### config.mk
export PLATFORM = ihp-sg13g2
export DESIGN_NAME = fetch_unit
export DESIGN_NICKNAME = d
export VERILOG_FILES = /design/src/rtl/cpu_pkg.sv /design/src/rtl/if_id_reg.sv /design/src/rtl/fetch_unit.sv
export SDC_FILE = /design/constraint.sdc
export NUM_CORES = 1
export LEC_CHECK = 0
export BUFFER_PORTS_ARGS = -buffer_cell sg13g2_buf_1
export CORE_MARGIN = 20
export CORE_UTILIZATION = 48
export DETAILED_ROUTE_END_ITERATION = 10
export GPL_TIMING_DRIVEN = 0
export MAX_ROUTING_LAYER = Metal4
export PLACE_DENSITY = 0.78
export SETUP_SLACK_MARGIN = 0.4
export SKIP_CTS_REPAIR_TIMING = 1
export SLEW_MARGIN = 20
export SYNTH_ARGS = -nofsm -noshare
export SYNTH_HDL_FRONTEND = slang
export SYNTH_SLANG_ARGS = --single-unit
### constraint.sdc
create_clock -name clk -period 1.4 [get_ports clk]
set_clock_uncertainty 0.05 [all_clocks]
set_input_delay 0.21 -clock clk [delete_from_list [all_inputs] [get_ports clk]]
set_output_delay 0.21 -clock clk [all_outputs]
set_load 0.005 [all_outputs]
### src/rtl/cpu_pkg.sv
// Shared CPU front-end types and constants: fetch FSM states, bubble encoding, PC step.
package cpu_pkg;

  typedef enum logic [1:0] {
    StBoot,
    StRun,
    StHold,
    StRedirect
  } fetch_state_e;

  // addi x0,x0,0
  localparam logic [31:0] NOP_INSTR = 32'h0000_0013;
  localparam logic [31:0] PC_INC    = 32'd4;

  // Instructions are word aligned; low address bits of a redirect are dropped.
  function automatic logic [31:0] word_align(input logic [31:0] addr);
    return {addr[31:2], 2'b00};
  endfunction

  function automatic logic is_misaligned(input logic [31:0] addr);
    return |addr[1:0];
  endfunction

endpackage

### src/rtl/if_id_reg.sv
// IF/ID pipeline register. Flush inserts a bubble but keeps the held PC;
// flush wins over enable.
module if_id_reg
  import cpu_pkg::*;
#(
  parameter logic [31:0] NOP = NOP_INSTR
) (
  input  logic        clk,
  input  logic        rst_n,
  input  logic        en,
  input  logic        flush,
  input  logic [31:0] pc_in,
  input  logic [31:0] instr_in,
  output logic [31:0] pc,
  output logic [31:0] instr,
  output logic        valid
);

  logic [31:0] pc_q;
  logic [31:0] instr_q;
  logic        valid_q;

  always_ff @(posedge clk) begin
    if (!rst_n) begin
      pc_q    <= 32'h0;
      instr_q <= NOP;
      valid_q <= 1'b0;
    end else if (flush) begin
      instr_q <= NOP;
      valid_q <= 1'b0;
    end else if (en) begin
      pc_q    <= pc_in;
      instr_q <= instr_in;
      valid_q <= 1'b1;
    end
  end

  assign pc    = pc_q;
  assign instr = instr_q;
  assign valid = valid_q;

endmodule

### src/rtl/fetch_unit.sv
// Instruction fetch stage: PC sequencing, stall/redirect FSM and IF/ID register control.
module fetch_unit
  import cpu_pkg::*;
#(
  parameter logic [31:0] RESET_PC  = 32'h0000_0000,
  parameter logic [31:0] NOP_INSTR = cpu_pkg::NOP_INSTR
) (
  input  logic        clk,
  input  logic        rst_n,
  output logic [31:0] pc,
  output logic        imem_stall,
  input  logic [31:0] instr,
  input  logic        stall_in,
  input  logic        branch_taken,
  input  logic [31:0] branch_target,
  output logic [31:0] if_id_pc,
  output logic [31:0] if_id_instr,
  output logic        if_id_valid,
  output logic        misalign_err,
  output logic [31:0] fetch_count
);

  fetch_state_e state_q;
  logic [31:0]  pc_q;
  logic [31:0]  count_q;
  logic         misalign_q;

  logic ifid_load;
  logic ifid_flush;

  // Branch beats stall; BOOT never fetches, so it keeps the reset bubble.
  always_comb begin
    ifid_load  = 1'b0;
    ifid_flush = 1'b0;
    if (branch_taken) begin
      ifid_flush = 1'b1;
    end else if (state_q == StBoot) begin
      ifid_flush = 1'b1;
    end else if (!stall_in) begin
      ifid_load = 1'b1;
    end
  end

  always_ff @(posedge clk) begin
    if (!rst_n) begin
      state_q    <= StBoot;
      pc_q       <= RESET_PC;
      count_q    <= 32'h0;
      misalign_q <= 1'b0;
    end else if (branch_taken) begin
      state_q    <= StRedirect;
      pc_q       <= word_align(branch_target);
      misalign_q <= is_misaligned(branch_target);
    end else begin
      misalign_q <= 1'b0;
      unique case (state_q)
        StBoot: state_q <= StRun;
        StRun, StHold, StRedirect: begin
          if (stall_in) begin
            state_q <= StHold;
          end else begin
            state_q <= StRun;
            pc_q    <= pc_q + PC_INC;
            count_q <= count_q + 32'd1;
          end
        end
        default: state_q <= StBoot;
      endcase
    end
  end

  if_id_reg #(
    .NOP(NOP_INSTR)
  ) u_if_id_reg (
    .clk     (clk),
    .rst_n   (rst_n),
    .en      (ifid_load),
    .flush   (ifid_flush),
    .pc_in   (pc_q),
    .instr_in(instr),
    .pc      (if_id_pc),
    .instr   (if_id_instr),
    .valid   (if_id_valid)
  );

  assign pc           = pc_q;
  assign imem_stall   = stall_in & ~branch_taken;
  assign misalign_err = misalign_q;
  assign fetch_count  = count_q;

endmodule

==> run metrics, run 1 <==
Final WS setup 0.01218 ns; Starting Density around 49%; CTS H-tree lvls 5; Num CTS Buffers 49; well tap count 0; # Max-Cap Violations 0; crit end category register; worst-skew pair later-pin latency 0.37 ns; CTS tree built; CTS clk-pin slew, worst paths 0.03 ns; total track usage 14.13%; vias per inst 5.758; die height 195.0 um; total number of yosys warnings 1; Synth Instances 700; design area 20040 um2; pins over their fanout limit 1; Crit Path Max Fanout 8; Area Overhead vs Synth 73.75%; largest stage delay on the critical path between 0.15 and 0.2 ns; Pwr Total between 10 and 15 mW; mapped cell area ~12000 um2; CP arrival 1.57 ns; gp weighted congestion ~0.74; Multi-input gate area 5505 um2; fin nets 1312; Max VDD drop 11770 uV; #FFs+latches synth 128; via count 7180; dpl hpwl 23380 um; status complete, but fails checks; mean post-synth cell area 16.48 um2; dpl cell area between 10000 and 15000 um2; Hold Violations, Final 2; number of buffers and inverters on the critical path 4; Sequential Area 6349 um2; Synth top area share 54.37%; router iterations before antenna repair 5; GR Overflow Total 0; Critical Path Source Type register; die extent in x 195.0 um; Yosys cell types 33; Fillers 733; cell row count 40; FMAX 720.6 MHz; clock share of power 44.6%; leakage dissipation 426.2 nW; Root Buffer buf_8; failing checks negative hold slack, max-fanout violations; Final ANT Viol Nets 0; largest net degree at the start of global routing 17; Int Power 8.969 mW; worst path cell trace and2_2 -> nand4_1 -> buf_4 -> buf_16 -> buf_16 -> buf_16 -> nor4_2 -> xnor2_1 -> o21ai_1; diode count 0; DR DRC count 0; final setup fails 0; Fin Hold WS -0.0009114 ns; core area 23370 um2; unrepaired setup endpoints after global routing yes; most numerous cell on the critical path buf_16; Bufs on Longest Clock Path 3; synth top area cells dfrbpq_1 54%, nand2_1 9.2%, a21oi_1 7.3%; top_reg_cell synth dfrbpq_1; Psw ~1.9 mW; Final period util 99.13%; vias in the first global route ~6000; Hold Crit Class in -> reg; Worst Setup Slack post-DPL -0.5227 ns; drt first-iter violations 529; initial antenna violation count 0; DR WL/cell around 31 um; clock tree sinks 128; max-slew violations 0; final WL 38930 um; kind of critical path reg -> reg; leading area contributor after synthesis dfrbpq_1; register share of total power 47.1%; die area 38030 um2; Ports 199; Comb power frac 8.3%; relative slew slack 88.86%; global-route wire length before repair 44120 um; Seq/Total Area, Yosys 54.37%; crit path max-delay cell type dfrbpq_2; delay-heaviest family, CP simple AND/OR/NAND/NOR gates; minimum clock period roughly 1.4 ns; Req. time, crit path between 1.5 and 2 ns; sw frac between 15 and 20%; port buffer count 193; worst-margin pin slew about 0.28 ns; share of cells above drive strength 1 30.71%; pwr/cell area 544.7 nW/um2
==> metrics by stage <==
step           setup TNS, ns  hold slack [ns]  instances  util, %
2_1_floorplan              0           0.2276        830        -
3_3_place_gp          -1.205           0.2309       1023    61.73
3_5_place_dp          -28.74           0.2383       1064    63.00
4_1_cts               -9.421         -0.06650       1118    69.60
5_1_grt             -0.07270         -0.01283       1247    85.75
6_report                   0       -0.0009114       1247    85.75
==> metal layers <==
layer	vias to the layer above	global-route usage, %	wire [um]
Metal5	-	-	0
Metal4	0	0	2498
Metal3	353	16.44	15560
Metal2	3414	25.28	20870
Metal1	3413	-	-
==> cells in the final DEF, fill, tap and decap left out, types with 29 or more instances in the layout <==
| cell | netlist | routed |
|---|---|---|
| a21oi_1 | 93 | 38 |
| dfrbpq_1 | 128 | 85 |
| dfrbpq_2 | 0 | 43 |
| a21oi_2 | 0 | 55 |
| nand2_1 | 147 | 64 |
| buf_8 | 2 | 70 |
| o21ai_1 | 35 | 35 |
| nand2_2 | 0 | 83 |
| buf_1 | 41 | 273 |
| nor2_1 | 35 | 29 |
| dlygate4sd3_1 | 0 | 47 |
| buf_16 | 0 | 51 |
| tiehi | 1 | 128 |
| xnor2_1 | 39 | 39 |
==> tightest hold or removal path: stages <==
cell and delay, ns:
buf_1 0.06, o21ai_1 0.08, a21oi_1 0.04
==> logic make-up (layout without fill, tap and decap cells) <==
family | Yosys count | after routing | share of synthesized area (%)
AO/OA/AOI/OAI | 136 | 136 | 10.84
XOR/XNOR | 48 | 48 | 6.041
buffers and inverters | 81 | 498 | 5.585
flip-flops | 128 | 128 | 54.37
multiplexers | 5 | 5 | 0.7866
other | 2 | 132 | 0.1258
AND/OR/NAND/NOR | 300 | 300 | 22.26
==> worst paths after layout <==
| check | start | to | slack (ns) | cells past startpoint |
|---|---|---|---|---|
| worst max-delay path | pc[9] | pc[27] | 0.01 | 9 |
| worst min-delay path | branch_target[12] | pc[12] | -0.0009 | 3 |
| worst max register to register | pc[9] | pc[27] | 0.01 | 9 |
| worst min register to register | u_if_id_reg.instr[29] | u_if_id_reg.instr[29] | 0.24 | 2 |
==> flip-flops by register name, indices dropped and copies added, names as in the netlist <==
register / count
fetch_count: 32
misalign_err: 1
pc: 30
state_q: 2
u_if_id_reg.instr: 32
u_if_id_reg.pc: 30
u_if_id_reg.valid: 1
==> cell type report <==
| type | count | share of cell area, % |
|---|---|---|
| multi-input cells | 489 | 27.47 |
| clock buffers | 54 | 7.687 |
| tie cells | 132 | 4.780 |
| plain buffers | 61 | 6.338 |
| repair buffers | 363 | 21.50 |
| inverters | 20 | 0.5432 |
| flip-flops and latches | 128 | 31.68 |
==> power by group through the flow <==
stage                     combinational [mW]  clock (mW)  sequential [mW]
after floorplan                        0.262           0             5.14
after global placement                 0.436           0             5.15
after detailed placement               0.472           0             5.16
after CTS                              0.476        4.81             5.12
after global routing                   0.962        5.06             5.14
final                                  0.905        4.87             5.14
==> cell usage after synthesis (4+ instances only) <==
| library cell | count |
|---|---|
| nand4_1 | 11 |
| o21ai_1 | 35 |
| nor4_1 | 17 |
| buf_4 | 5 |
| nand3b_1 | 4 |
| nor2_1 | 35 |
| nand2_1 | 147 |
| mux2_1 | 5 |
| or3_1 | 5 |
| and4_1 | 6 |
| xnor2_1 | 39 |
| nor3_1 | 15 |
| a22oi_1 | 7 |
| buf_2 | 13 |
| nor2b_1 | 7 |
| inv_1 | 20 |
| dfrbpq_1 | 128 |
| nand3_1 | 20 |
| a21oi_1 | 93 |
| buf_1 | 41 |
| and2_1 | 14 |
| or4_1 | 4 |
| nand2b_1 | 8 |
| xor2_1 | 9 |
No activity file was read; power rests on OpenSTA's default activity.
==> run 2: changes to the inputs <==
Settings changed: PLACE_DENSITY 0.78 to 0.9.
==> run 2 against run 1 <==
Against the previous run:
- the run ends with negative hold slack, max-fanout violations, negative setup slack unresolved
- non-clock buffer count is 4 lower
- setup slack lost 0.091 ns
- register-to-register slack lost 0.09 ns
- critical endpoint unchanged
- critical path type unchanged
- sequential power about the same
==> run metrics, run 2 (synthesis gave the netlist of run 1 again) <==
status complete, but fails checks; failing checks negative hold slack, max-fanout violations, negative setup slack; final setup fails 4; die area 38030 um2; initial antenna violation count 0; Metal4 usage less than 1%; Comb power frac 8.2%; minimum clock period 1.479 ns; FMAX about 680 MHz; Root Buffer buf_8; Hold Crit Class in -> reg; Fillers 726; post-layout util 85.16%; Int Power roughly 9.0 mW; Req. time, crit path 1.58 ns; worst path cell trace and2_1 -> nand4_1 -> buf_4 -> buf_16 -> buf_16 -> buf_16 -> buf_8 -> nor4_2 -> xnor2_1 -> o21ai_1; clock share of power 44.7%; drt first-iter violations 671; Crit Path Max Fanout 8; vias in the first global route 6268; Final ANT Viol Nets 0; Fin Hold WS -0.002502 ns; Worst Setup Slack post-DPL -0.5614 ns; largest net degree at the start of global routing 17; via count between 7000 and 8000; Ports 199; Num CTS Buffers slightly below 50; share of cells above drive strength 1 31.54%; max-slew violations 0; global-route wire length before repair 45990 um; Final WS setup -0.07895 ns; crit path max-delay cell type dfrbpq_2; relative slew slack 88.75%; kind of critical path reg -> reg; placed insts 1064; layer with the highest usage Metal2; dpl cell area 14720 um2; diode count 0; design area 19900 um2; worst-skew pair later-pin latency approximately 0.37 ns; register share of total power between 40% and 50%; dpl hpwl approximately 24000 um; pwr/cell area approximately 550 nW/um2; most frequent cells in the layout 250 x buf_1, 128 x tiehi, 83 x dfrbpq_1; fin nets about 1300; core area 23370 um2; router iterations before antenna repair 5; Hold Violations, Final 1; most common cell after layout, fill and taps aside buf_1; Bufs on Longest Clock Path 3; # Max-Cap Violations 0; CTS tree built; total track usage 14.81%; DR WL/cell ~32 um; most numerous cell on the critical path buf_16; well tap count 0; Metal3 Use GR between 15 and 20%; die height 195.0 um; worst-margin pin slew 0.2820 ns; crit end category register; vias per inst between 5 and 6; DR DRC count 0; Psw about 2.0 mW; Final period util 105.6%; pins over their fanout limit 1; sw frac 17.88%; CTS H-tree lvls 5; port buffer count between 150 and 200; cell row count 40; Area Overhead vs Synth 72.53%; final WL 40020 um; largest stage delay on the critical path 0.20 ns; Metal2 GRT Util 27.17%; Critical Path Source Type register; Starting Density 49.36%; Max VDD drop between 6000 and 7000 uV; die extent in x 195.0 um; GR Overflow Total 0; clock tree sinks 128; leakage dissipation 437.2 nW; CTS clk-pin slew, worst paths roughly 0.020 ns; setup_tns -0.09836 ns; non-filler cells in the finished layout 1243; CP arrival 1.66 ns; unrepaired setup endpoints after global routing yes; gp weighted congestion 0.7348
run 2: path summary, 6_finish.rpt:
path | end | startpoint | slack [ns] | cells past startpoint
worst max-delay path | pc[27] | pc[8] | -0.08 | 10
worst min-delay path | pc[4] | branch_target[4] | -0.003 | 3
worst max register to register | pc[27] | pc[8] | -0.08 | 10
worst min register to register | u_if_id_reg.pc[4] | u_if_id_reg.pc[4] | 0.25 | 2
run 2: cell type report:
class | instances | area (um2) | share of cell area (%)
Tie cell | 132 | 958.0 | 4.814
Clock buffer | 54 | 1540 | 7.741
Multi-Input combinational cell | 489 | 5454 | 27.41
Sequential cell | 128 | 6352 | 31.92
Buffer | 61 | 1139 | 5.726
Inverter | 20 | 108.9 | 0.5470
Timing Repair Buffer | 359 | 4347 | 21.85
run 2: routing by layer:
metal	up-vias	wire, um	part of all wire (%)
Metal3	399	15650	39
Metal4	0	2639	6.6
Metal5	-	0	0
Metal2	3528	21740	54
Metal1	3402	-	-
run 2: power by group through the flow:
stage	Clock [mW]	Combinational, mW	Sequential [mW]
2_1_floorplan	0	0.262	5.14
3_3_place_gp	0	0.431	5.15
3_5_place_dp	0	0.474	5.16
4_1_cts	4.84	0.478	5.12
5_1_grt	5.08	0.941	5.15
6_report	4.87	0.890	5.15
run 2: critical path, delay by kind of cell (launching register included):
| kind | cells | cell delay, ns |
|---|---|---|
| buffers and inverters | 5 | 0.44 |
| XOR/XNOR | 1 | 0.12 |
| AO/OA/AOI/OAI | 1 | 0.12 |
| flip-flops | 1 | 0.20 |
| AND/OR/NAND/NOR | 3 | 0.40 |
run 2: metrics by stage:
stage	hold slack [ns]	power [mW]
finish	-0.002502	10.91
global route	-0.02025	11.17
CTS	-0.07211	10.44
detailed placement	0.2379	5.630
global placement	0.2293	5.583
floorplan	0.2276	5.407
